<file path="config.mk">
export PLATFORM = ihp-sg13g2
export DESIGN_NAME = seq_control_unit
export DESIGN_NICKNAME = d
export VERILOG_FILES = /design/src/rtl/seq_control_unit.sv
export SDC_FILE = /design/constraint.sdc
export NUM_CORES = 1
export LEC_CHECK = 0
export ABC_AREA = 1
export ABC_CLOCK_PERIOD_IN_PS = 1150
export BUFFER_PORTS_ARGS = -buffer_cell sg13g2_buf_2
export CORE_MARGIN = 20
export CORE_UTILIZATION = 37
export DETAILED_ROUTE_END_ITERATION = 6
export HOLD_SLACK_MARGIN = 0.15
export PLACE_DENSITY_LB_ADDON = 0.1
export RECOVER_POWER = 25
export SYNTH_ARGS = -nofsm -noshare
export SYNTH_HDL_FRONTEND = slang
export SYNTH_SLANG_ARGS = --single-unit
</file>
<file path="constraint.sdc">
create_clock -name clk -period 1.15 [get_ports clk]
set_input_delay 0 -clock clk [delete_from_list [all_inputs] [get_ports clk]]
set_output_delay 0 -clock clk [all_outputs]
set_load 0.05 [all_outputs]
</file>
<file path="src/rtl/seq_control_unit.sv">
// Multi-cycle FETCH/EXEC/MEM/HALT sequencer: owns pc, fetches over req/ack, decodes datapath controls.
// Optional macro CU_ILLEGAL_TRAP_EN: undefined opcodes pulse illegal and halt instead of acting as NOP.
module seq_control_unit #(
   parameter int OPW     = 32,
   parameter int RSEL_W  = 4,
   parameter int CONST_W = 16,
   parameter int ADDR_W  = 8
) (
   input  logic                clk,
   input  logic                rst,
   output logic                imem_req,
   output logic [ADDR_W-1:0]   imem_addr,
   input  logic                imem_ack,
   input  logic [OPW-1:0]      imem_data,
   output logic                dmem_req,
   output logic                dmem_we,
   output logic [ADDR_W-1:0]   dmem_addr,
   input  logic                dmem_ack,
   input  logic                zero_in,
   output logic                load_en,
   output logic [RSEL_W-1:0]   a_sel,
   output logic [RSEL_W-1:0]   b_sel,
   output logic [RSEL_W-1:0]   dest_sel,
   output logic [3:0]          op_sel,
   output logic [CONST_W-1:0]  const_in,
   output logic                const_sel,
   output logic                data_sel,
   output logic [ADDR_W-1:0]   pc,
   output logic                halted,
   output logic                illegal
);

   typedef enum logic [1:0] {S_FETCH, S_EXEC, S_MEM, S_HALT} state_t;

   localparam logic [4:0] OP_NOP = 5'd0,  OP_MOVA = 5'd1,  OP_ADD = 5'd2,  OP_SUB = 5'd3;
   localparam logic [4:0] OP_AND = 5'd4,  OP_OR   = 5'd5,  OP_XOR = 5'd6,  OP_NOT = 5'd7;
   localparam logic [4:0] OP_ADI = 5'd8,  OP_SBI  = 5'd9,  OP_ANI = 5'd10, OP_ORI = 5'd11;
   localparam logic [4:0] OP_XRI = 5'd12, OP_MOVB = 5'd13, OP_LSR = 5'd14, OP_LSL = 5'd15;
   localparam logic [4:0] OP_LD  = 5'd16, OP_ST   = 5'd17, OP_JMP = 5'd18, OP_BZ  = 5'd19;
   localparam logic [4:0] OP_HLT = 5'd20;

   state_t              r_state, w_state_nxt;
   logic [ADDR_W-1:0]   r_pc, w_pc_nxt;
   logic [OPW-1:0]      r_ir;
   logic                r_run;
   logic                w_unused_ir;

   logic [4:0]          w_opc;
   logic [RSEL_W-1:0]   w_ra, w_rb, w_rd_r;
   logic [CONST_W-1:0]  w_imm;

   assign w_opc       = r_ir[OPW-1 -: 5];
   assign w_ra        = r_ir[OPW-6 -: RSEL_W];
   assign w_rb        = r_ir[OPW-6-RSEL_W -: RSEL_W];
   assign w_rd_r      = r_ir[OPW-6-2*RSEL_W -: RSEL_W];
   assign w_imm       = r_ir[OPW-6-2*RSEL_W -: CONST_W];
   assign w_unused_ir = ^r_ir;

   assign imem_addr = r_pc;
   assign pc        = r_pc;
   assign halted    = (r_state == S_HALT);

   function automatic logic [3:0] f_op_sel(input logic [4:0] opc);
      case (opc)
         OP_SUB, OP_SBI:         f_op_sel = 4'd1;
         OP_AND, OP_ANI:         f_op_sel = 4'd4;
         OP_OR,  OP_ORI, OP_MOVA: f_op_sel = 4'd5;
         OP_XOR, OP_XRI:         f_op_sel = 4'd6;
         OP_NOT:                 f_op_sel = 4'd7;
         OP_LSL:                 f_op_sel = 4'd8;
         OP_LSR:                 f_op_sel = 4'd9;
         OP_MOVB:                f_op_sel = 4'd10;
         default:                f_op_sel = 4'd0;
      endcase
   endfunction

   always_comb begin
      w_state_nxt = r_state;
      w_pc_nxt    = r_pc;
      imem_req    = 1'b0;
      dmem_req    = 1'b0;
      dmem_we     = 1'b0;
      dmem_addr   = '0;
      load_en     = 1'b0;
      a_sel       = '0;
      b_sel       = '0;
      dest_sel    = '0;
      op_sel      = '0;
      const_in    = '0;
      const_sel   = 1'b0;
      data_sel    = 1'b0;
      illegal     = 1'b0;
      case (r_state)
         S_FETCH: begin
            // r_run holds off the first request for one cycle after reset release
            imem_req = r_run;
            if (r_run && imem_ack) w_state_nxt = S_EXEC;
         end
         S_EXEC: begin
            w_state_nxt = S_FETCH;
            w_pc_nxt    = r_pc + 1'b1;
            case (w_opc)
               OP_NOP: ;
               OP_MOVA, OP_ADD, OP_SUB, OP_AND, OP_OR, OP_XOR, OP_NOT,
               OP_MOVB, OP_LSR, OP_LSL: begin
                  load_en   = 1'b1;
                  a_sel     = w_ra;
                  b_sel     = w_rb;
                  dest_sel  = w_rd_r;
                  op_sel    = f_op_sel(w_opc);
                  const_sel = (w_opc == OP_MOVA);
               end
               OP_ADI, OP_SBI, OP_ANI, OP_ORI, OP_XRI: begin
                  load_en   = 1'b1;
                  a_sel     = w_ra;
                  dest_sel  = w_rb;
                  const_in  = w_imm;
                  const_sel = 1'b1;
                  op_sel    = f_op_sel(w_opc);
               end
               OP_LD, OP_ST: begin
                  w_state_nxt = S_MEM;
                  w_pc_nxt    = r_pc;
               end
               OP_JMP: w_pc_nxt = w_imm[ADDR_W-1:0];
               OP_BZ:  if (zero_in) w_pc_nxt = w_imm[ADDR_W-1:0];
               OP_HLT: begin
                  w_state_nxt = S_HALT;
                  w_pc_nxt    = r_pc;
               end
               default: begin
`ifdef CU_ILLEGAL_TRAP_EN
                  illegal     = 1'b1;
                  w_state_nxt = S_HALT;
                  w_pc_nxt    = r_pc;
`endif
               end
            endcase
         end
         S_MEM: begin
            dmem_req  = 1'b1;
            dmem_addr = w_imm[ADDR_W-1:0];
            if (w_opc == OP_LD) begin
               dest_sel = w_rb;
               load_en  = dmem_ack;
               data_sel = dmem_ack;
            end else begin
               dmem_we = 1'b1;
               a_sel   = w_ra;
            end
            if (dmem_ack) begin
               w_state_nxt = S_FETCH;
               w_pc_nxt    = r_pc + 1'b1;
            end
         end
         default: ;
      endcase
   end

   always_ff @(posedge clk or posedge rst) begin
      if (rst) begin
         r_state <= S_FETCH;
         r_pc    <= '0;
         r_ir    <= '0;
         r_run   <= 1'b0;
      end else begin
         r_run   <= 1'b1;
         r_state <= w_state_nxt;
         r_pc    <= w_pc_nxt;
         if (r_state == S_FETCH && r_run && imem_ack) r_ir <= imem_data;
      end
   end

endmodule

</file>
==> impl_results.md, run 1 <==
* Outcome: complete, but fails checks
* Failing checks: negative setup slack
* Synth Flop Type: dfrbpq_1
* Worst setup path category: flop to primary output
* GP Congestion at 0.574
* IO buf count at 96
* Synth Register Bits at 40
* Metal3 Track Usage GR at 11.3%
* Register area share after synthesis at 49.0%
* Max transition margin at 90.9%
* Via Count at 2380
* DR vias/cell at 5.11
* Starting Density at 39.2%
* YS warnings at 1
* Inst Count DP at 397
* Synth top area share at 49.0%
* Net Count, Synth at 321
* Max Buffers Root-to-Sink at 2
* Pwr Total at 2.56 mW
* First-pass GRT wire length at 16.1 mm
* Min Hold Slack at 191 ps
* Tcrit/Tclk final at 111%
* Pins over their fanout limit at 0
* Height of the die at 144 um
* Ranking of synthesized cells by area: dfrbpq_1 (49%), nor2_1 (10%), a21oi_1 (7.3%)
* Ant. Diodes at 0
* RSZ-0062 raised after global routing: yes
* R2r setup slk at -50 ps
* Drt first pass iters at 4
* R2R depth at 12
* Root Buffer: buf_4
* Worst hold path type: primary input to flop
* Worst EP required at 1150 ps
* Fmax at 784 MHz
* CP Max Fanout at 4
* Cell Area, Placed at 0.00504 mm2
* Count leader, synth: nor2_1
* ANT nets after route at 0
* Die Area at 0.0207 mm2
* Hold endpoint: imem_addr[0]
* Post-route setup slack at -125 ps
* DRC at 0
* Arrival time worst endpoint at 1280 ps
* Cell row count at 26
* Worst setup startpoint: r_ir[29]
* Crit path max-delay cell type: dfrbpq_2
* Lkg Pwr at 287 nW
* Endpoints failing setup at 40
* MaxCap Viol Count at 0
* H-Tree Depth at 3
* Cell count after synthesis at 284
* Worst Setup Start Kind: flop
* Worst skew pair latency at 230 ps
* Wire length on Metal2 at 6.02 mm
* Worst slack at placement at 35.5 ps
* Measured slew at the worst slew-check pin at 228 ps
* Vias in the first global route at 2456
* Fraction of layout cells with a size suffix above 1 at 36.9%
* Initial antenna violation count at 0
* Well Taps at 0
* WL Metal4 at 246 um
* Worst r2r src: r_state[0]
* Hold Crit Start: zero_in
* Final-report max-slew violation count at 0
* Detailed Place HPWL at 7.71 mm
* Largest net degree at the start of global routing at 9
* Final Skew at 2.02 ps
* Iteration-0 DRC Markers at 160
* Final core utilization at 64.7%
* Crit path cell chain: nor2_2, inv_1, nor3_2, o21ai_1, nor2b_2, nand2_1, nor2_2, nor2b_2, buf_8
* Area Overhead vs Synth at 64.9%
* Die X at 144 um
* Crit. End Element: primary output
* Minimum clock period after layout at 1280 ps
* Hold Path Stages at 6
* Gr ovfl total at 0
* CTS Buf Count at 9
* Metal3 WL at 4.62 mm
* Metal4 Resource Use GR at 0.114%
* Setup TNS at -2600 ps
* Peak supply drop at 4880 uV
* Post-synth top area cell: dfrbpq_1
* Syn Area/Cell at 14.1 um2
* Filler cells at 527
* Core area at 0.0102 mm2
* Gr usage total at 7.19%
* CTS tree: built
* Synth unique cells at 27
* PwrDens at 388 mW/mm2
* Most used routing layer in global routing: Metal2
* Final cell count without fillers at 466
* Nets@finish at 498
* Fin area at 0.00659 mm2
* Cell Area, Synth at 0.00400 mm2
* CP max stage delay at 220 ps
* Worst R2R End: imem_addr[0]
* Clk sinks at 40
* Ports at 101
* Top cells by count, synth: nor2_1 (56), inv_1 (41), dfrbpq_1 (40)
* Drt wl/cell at 23.4 um
* Metal2 usage at 18.2%
* Hold Fails Final Rpt at 0
* Final wirelength at 10.9 mm
* Clock-pin slew on the worst setup and hold paths at 40 ps
==> routing by layer <==
layer / vias to the layer above / part of all wire, %
Metal5: - / 0
Metal4: 0 / 2.3
Metal3: 42 / 42
Metal1: 1284 / -
Metal2: 1054 / 55
==> critical path: cells and delay by family, from the launching register on <==
family	cells	cell delay, ps
buffers and inverters	2	150
AO/OA/AOI/OAI	1	110
flip-flops	1	220
AND/OR/NAND/NOR	6	580
==> power by group <==
part	internal, mW	switching (mW)	total, mW
combinational	0.0906	0.0448	0.136
clock	0.355	0.340	0.696
sequential	1.73	0.000438	1.73
total	2.17	0.386	2.56
==> worst max-delay path by stage <==
stage,cells after the start,slack (ps),endpoint
global route,12,-240,dest_sel[3]
detailed placement,11,40,const_in[2]
finish,9,-130,a_sel[0]
CTS,12,-100,dest_sel[0]
floorplan,9,-190,dest_sel[0]
global placement,9,60,imem_addr[5]
==> cell type report <==
class	instances	area (um2)	share of cell area, %
Sequential cell	40	1970	29.9
Tie cell	2	14.5	0.220
Timing Repair Buffer	185	2380	36.1
Inverter	44	263	3.99
Multi-Input combinational cell	179	1790	27.1
Clock buffer	16	181	2.75
==> logic make-up (layout without fill, tap and decap cells) <==
family          Yosys count  after routing  share of synthesized area (%)
flops                    40             40                           49.0
other cells               2              2                          0.363
compound gates           50             50                           11.8
mux                       8              8                           3.63
xor+xnor                  2              2                          0.726
buf+inv                  63            245                           10.2
simple gates            119            119                           24.3
==> cell usage in the layout, fill, tap and decap left out, types with 6 or more instances in the layout <==
cell type and n:
nand3_1 13, o21ai_1 10, dlygate4sd3_1 32, a22oi_1 7, a21oi_1 27, buf_1 59, buf_4 24, nand2_1 17
buf_2 53, nor2_1 37, dfrbpq_1 34, buf_8 33, inv_1 37, dfrbpq_2 6, mux2_1 8, nor2_2 25
nor2b_2 9
==> repair_timing <==
item | 4_1_cts | 5_1_grt
hold endpoints to repair | 31 | 3
setup buffers | 7 | 15
resized for setup | 82 | 49
hold buffers | 31 | 1
pin swaps | 6 | 15
gates cloned | 0 | 0
endpoints found under the setup margin | 32 | 71
==> state kept, by name, indices dropped and copies added, names as in the netlist <==
name       count
r_ir          29
imem_addr      8
r_state        2
r_run          1
No activity file was read; power rests on OpenSTA's default activity.
==> inputs of run 2 (changes only) <==
Settings changed: CELL_PAD_IN_SITES_DETAIL_PLACEMENT set to 1, CELL_PAD_IN_SITES_GLOBAL_PLACEMENT set to 1.
==> impl_results.md, run 2 (synthesized netlist as in run 1, its figures left out) <==
* Combinational Power Share at 5.4% (about the same)
* Worst setup startpoint: r_state[0]
* Nets@finish at 493 (-1.0%)
* Ports at 101 (unchanged)
* Setup TNS at -5850 ps (-3260 ps)
* Worst EP required at 1150 ps (about the same)
* Max transition margin at 89.4% (-1.5 points)
* Gr usage total at 8.04% (+0.85 points)
* Die Area at 0.0207 mm2 (unchanged)
* First-pass GRT wire length at 18.1 mm (+12%)
* CP Max Fanout at 4 (unchanged)
* CP max stage delay at 200 ps (-20 ps)
* Lkg Pwr at 243 nW (-16%)
* DRC at 0 (unchanged)
* Well Taps at 0 (unchanged)
* Max reg flops at 29 (unchanged)
* Vias in the first global route at 2620 (+6.7%)
* Die X at 144 um (unchanged)
* Drt wl/cell at 27.8 um (+19%)
* Most frequent cells in the layout: buf_1 (52), buf_2 (51), inv_1 (39)
* Minimum clock period after layout at 1410 ps (+137 ps)
* DR vias/cell at 5.34 (+4.6%)
* Area Overhead vs Synth at 65.8%
* PwrDens at 387 mW/mm2 (-0.24%)
* Final-report max-slew violation count at 0 (unchanged)
* Clk sinks at 40 (unchanged)
* Largest net degree at the start of global routing at 9 (unchanged)
* R2r setup slk at 20 ps (+70 ps)
* Peak supply drop at 4760 uV (-2.5%)
* Via Count at 2462 (+3.4%)
* Drt first pass iters at 4 (unchanged)
* FF/Latch Area at 0.00197 mm2 (unchanged)
* Worst R2R End: r_ir[8]
* NetSw at 0.393 mW (+1.8%)
* Pwr Total at 2.56 mW (+0.28%)
* R2R depth at 9 (-3)
* Worst setup path category: flop to primary output
* Min Hold Slack at 159 ps (-31.4 ps)
* Crit path cell chain: inv_4, nor2_2, inv_2, nor2_2, inv_4, nor2_2, o21ai_1, o21ai_1, buf_2, nand2_1, o21ai_1, buf_4
* Post-route setup slack at -262 ps (-137 ps)
* Worst skew pair latency at 230 ps (about the same)
* Crit path depth at 12 (+3)
* Final core utilization at 65.0% (+0.34 points)
* Crit. End Element: primary output
* Final Skew at 6.43 ps (+4.41 ps)
* MaxCap Viol Count at 0 (unchanged)
* Tcrit/Tclk final at 123% (+12 points)
* Initial antenna violation count at 0 (unchanged)
* Outcome: complete, but fails checks
* H-Tree Depth at 3 (unchanged)
* Clock share of power at 27.3% (about the same)
* Crit path max-delay family: buffers and inverters
* Worst setup path endpoint: dest_sel[1]
* Fraction of layout cells with a size suffix above 1 at 36.7% (-0.25 points)
* Pins over their fanout limit at 0 (unchanged)
* Switching Share at 15.3% (+0.24 points)
* CTS tree: built
* Buffer and inverter count on the worst path at 5 (+3)
* Clock-pin slew on the worst setup and hold paths at 50 ps (about the same)
* Area occupied by multi-input gates at 0.00176 mm2 (-1.3%)
* RSZ-0062 raised after global routing: yes
* Core area at 0.0102 mm2 (unchanged)
* Worst hold path type: primary input to flop
* Iteration-0 DRC Markers at 122 (-24%)
* Top reg by flops: r_ir
* Worst Setup Start Kind: flop
* IO buf count at 96 (unchanged)
* Arrival time worst endpoint at 1410 ps (+130 ps)
* Height of the die at 144 um (unchanged)
* Failing checks: negative setup slack
* ANT nets after route at 0 (unchanged)
* Commonest non-fill, non-tap cell in the layout: buf_1
* Worst slack at placement at 27.9 ps (-7.63 ps)
* Measured slew at the worst slew-check pin at 266 ps (+37.5 ps)
* Endpoints failing setup at 31 (-23%)
* Internal power at 2.17 mW (about the same)
* Final wirelength at 12.8 mm (+18%)
* Ant. Diodes at 0 (unchanged)
* Root Buffer: buf_4
* GP Congestion at 0.552 (-3.7%)
* Detailed Place HPWL at 8.26 mm (+7.1%)
* Seq pwr share at 67.3% (-0.2 points)
* Hold Fails Final Rpt at 0 (unchanged)
* Starting Density at 39.2% (unchanged)
* CTS Buf Count at 9 (unchanged)
* Cell row count at 26 (unchanged)
* Max Buffers Root-to-Sink at 2 (unchanged)
* Worst r2r src: r_state[0]
* Fmax at 708 MHz (-9.7%)
* Gr ovfl total at 0 (unchanged)
* Filler cells at 663 (+26%)
* Crit path max-delay cell type: dfrbpq_2
run 2: what timing repair did:
action	4_1_cts	5_1_grt
pin swaps	10	9
hold buffers	32	0
endpoints found under the setup margin	33	57
setup buffers	14	9
gates resized for setup	83	52
endpoints found under the hold margin	33	0
run 2: routing by layer:
layer	wire [um]	GRT usage, %	part of all wire [%]
Metal3	4930	11.3	38
Metal4	307	0.228	2.4
Metal5	0	0	0
Metal2	7580	21.9	59
run 2: per-stage QoR:
step                area, um2  std cells
detailed placement       4980        392
global route             6630        461
global placement         4980        392
finish                   6630        461
floorplan                4020        284
CTS                      6260        454
run 2: worst min path at each step:
stage / startpoint / cells past startpoint / endpoint
2_1_floorplan: imem_data[10] / 2 / r_ir[10]
5_1_grt: zero_in / 5 / imem_addr[0]
3_5_place_dp: imem_data[28] / 3 / r_ir[28]
3_3_place_gp: imem_data[3] / 3 / r_ir[3]
6_report: zero_in / 5 / imem_addr[0]
4_1_cts: zero_in / 5 / imem_addr[0]
run 2: cell type report:
type                       instances  share of cell area (%)
timing repair buffer             180                    36.9
tie                                2                   0.219
multi-input combinational        179                    26.6
inverter                          44                    3.86
clock buffer                      16                    2.74
sequential                        40                    29.7
run 2: worst reg2reg max path, stage delays in order (launching register included):
cell and delay [ps]:
dfrbpq_2 200, inv_4 30, buf_1 80, and3_1 130, nand2_1 60, buf_4 100
buf_2 100, buf_2 130, nor2_1 110, a21oi_1 70
run 2: power by group through the flow:
stage / Combinational, mW / Sequential, mW / Clock [mW]
after floorplan: 0.0181 / 1.75 / 0
after global placement: 0.0659 / 1.75 / 0
after detailed placement: 0.0670 / 1.75 / 0
after CTS: 0.134 / 1.73 / 0.717
after global routing: 0.147 / 1.72 / 0.767
final: 0.138 / 1.73 / 0.701
==> inputs of run 3 (changes only) <==
Settings changed: RECOVER_POWER 25 to 100.
==> impl_results.md, run 3 (synthesized netlist as in run 1, its figures left out) <==
* Filler cells at 664 (+0.15%)
* Well Taps at 0 (unchanged)
* Max Buffers Root-to-Sink at 2 (unchanged)
* RSZ-0062 raised after global routing: yes
* CTS tree: built
* Worst EP required at 1150 ps (about the same)
* CTS Buf Count at 9 (unchanged)
* Area Overhead vs Synth at 65.6% (about the same)
* Core area at 0.0102 mm2 (unchanged)
* Buffer and inverter count on the worst path at 5 (unchanged)
* Final Skew at 6.74 ps (+0.301 ps)
* Hold Fails Final Rpt at 0 (unchanged)
* Max transition margin at 89.4% (about the same)
* Inst Count DP at 392 (unchanged)
* Drt first pass iters at 4 (unchanged)
* Worst setup startpoint: r_state[0]
* Iteration-0 DRC Markers at 130 (+6.6%)
* Final wirelength at 12.8 mm (about the same)
* Ant. Diodes at 0 (unchanged)
* Max reg flops at 29 (unchanged)
* Final core utilization at 65.0% (about the same)
* Peak supply drop at 4760 uV (about the same)
* Nets@finish at 493 (unchanged)
* Arrival time worst endpoint at 1410 ps (about the same)
* CP max stage delay at 200 ps (about the same)
* Die X at 144 um (unchanged)
* DR vias/cell at 5.33 (-0.12%)
* Detailed Place HPWL at 8.26 mm (unchanged)
* Worst r2r src: r_state[0]
* Crit path max-delay cell type: dfrbpq_2
* Endpoints failing setup at 31 (unchanged)
* Root Buffer: buf_4
* Crit. End Element: primary output
* Measured slew at the worst slew-check pin at 266 ps (+0.00739 ps)
* Fraction of layout cells with a size suffix above 1 at 36.0% (-0.65 points)
* CP Max Fanout at 4 (unchanged)
* Post-route setup slack at -262 ps (+0.00300 ps)
* Final-report max-slew violation count at 0 (unchanged)
* Height of the die at 144 um (unchanged)
* Final cell count without fillers at 461 (unchanged)
* Worst hold path type: primary input to flop
* Worst Setup Start Kind: flop
* Top reg by flops: r_ir
* Cell Area, Placed at 0.00498 mm2 (unchanged)
* Hold Crit Start: zero_in
* Failing checks: negative setup slack
* Vias in the first global route at 2620 (unchanged)
* ANT nets after route at 0 (unchanged)
* Gr ovfl total at 0 (unchanged)
* Via Count at 2459 (-0.12%)
* Fin area at 0.00662 mm2 (about the same)
* Minimum clock period after layout at 1410 ps (-0.00300 ps)
* Clk sinks at 40 (unchanged)
* Outcome: complete, but fails checks
* Clock-pin slew on the worst setup and hold paths at 50 ps (about the same)
* Initial antenna violation count at 0 (unchanged)
* First-pass GRT wire length at 18.1 mm (unchanged)
* Largest net degree at the start of global routing at 9 (unchanged)
* IO buf count at 96 (unchanged)
* MaxCap Viol Count at 0 (unchanged)
* Cell row count at 26 (unchanged)
* Lkg Pwr at 242 nW (about the same)
* Crit path max-delay family: buffers and inverters
* PwrDens at 387 mW/mm2 (about the same)
* Gr usage total at 8.04% (unchanged)
* Most frequent cells in the layout: buf_1 (55), buf_2 (48), inv_1 (39)
* DRC at 0 (unchanged)
* Pins over their fanout limit at 0 (unchanged)
* H-Tree Depth at 3 (unchanged)
* Starting Density at 39.2% (unchanged)
* Ports at 101 (unchanged)
* Pwr Total at 2.57 mW (about the same)
* Fmax at 708 MHz (about the same)
* Drt wl/cell at 27.8 um (about the same)
* Die Area at 0.0207 mm2 (unchanged)
* Setup TNS at -5860 ps (-10.6 ps)
* Crit path cell chain: inv_4, nor2_2, inv_2, nor2_2, inv_4, nor2_2, o21ai_1, o21ai_1, buf_2, nand2_1, o21ai_1, buf_4
* Commonest non-fill, non-tap cell in the layout: buf_1
* Tcrit/Tclk final at 123% (about the same)
* GP Congestion at 0.552 (unchanged)
* Worst setup path category: flop to primary output
* Worst skew pair latency at 230 ps (about the same)
==> run 3: tightest hold or removal path, stage by stage <==
cell and delay, ps:
buf_2 60, nor2_1 100, nor2_2 100, nand2_1 40, a22oi_1 50
==> run 3: repair_timing <==
item | CTS | global route
endpoints found under the setup margin | 33 | 57
gates resized for setup | 83 | 52
setup buffers | 14 | 9
hold buffers | 32 | 0
endpoints found under the hold margin | 33 | 0
pin swaps | 10 | 9
==> run 3: metal layers <==
metal   GRT usage, %  wire length [um]  vias up  share of wire (%)
Metal1             -                 -     1273                  -
Metal2          21.9              7610     1141                 59
Metal3          11.3              4920       45                 38
Metal4         0.228               281        0                2.2
Metal5             0                 0        -                  0
==> run 3: stage by stage <==
stage,setup WS [ps],hold slack [ps]
2_1_floorplan,-186,114
3_3_place_gp,74.6,176
3_5_place_dp,27.9,180
4_1_cts,-156,154
5_1_grt,-409,157
6_report,-262,159
==> run 3: path summary, 6_finish.rpt <==
kind	to	slack, ps	cells past startpoint
min	imem_addr[0]	160	5
min reg2reg	r_ir[24]	320	1
max in group asynchronous	imem_addr[4]	200	5
max	dest_sel[1]	-260	12
max reg2reg	r_ir[8]	20	9
min in group asynchronous	r_ir[12]	410	3
==> run 3: cell type report <==
type	instances	area (um2)	share of cell area (%)
clock buffers	16	181	2.74
inverters	44	256	3.86
multi-input cells	179	1760	26.6
flip-flops and latches	40	1970	29.8
tie cells	2	14.5	0.219
repair buffers	180	2440	36.8
==> run 3: power by group <==
group | switching (mW) | total [mW] | internal, mW
combinational | 0.0472 | 0.138 | 0.0908
sequential | 0.000492 | 1.73 | 1.73
clock | 0.345 | 0.701 | 0.356
total | 0.393 | 2.57 | 2.17
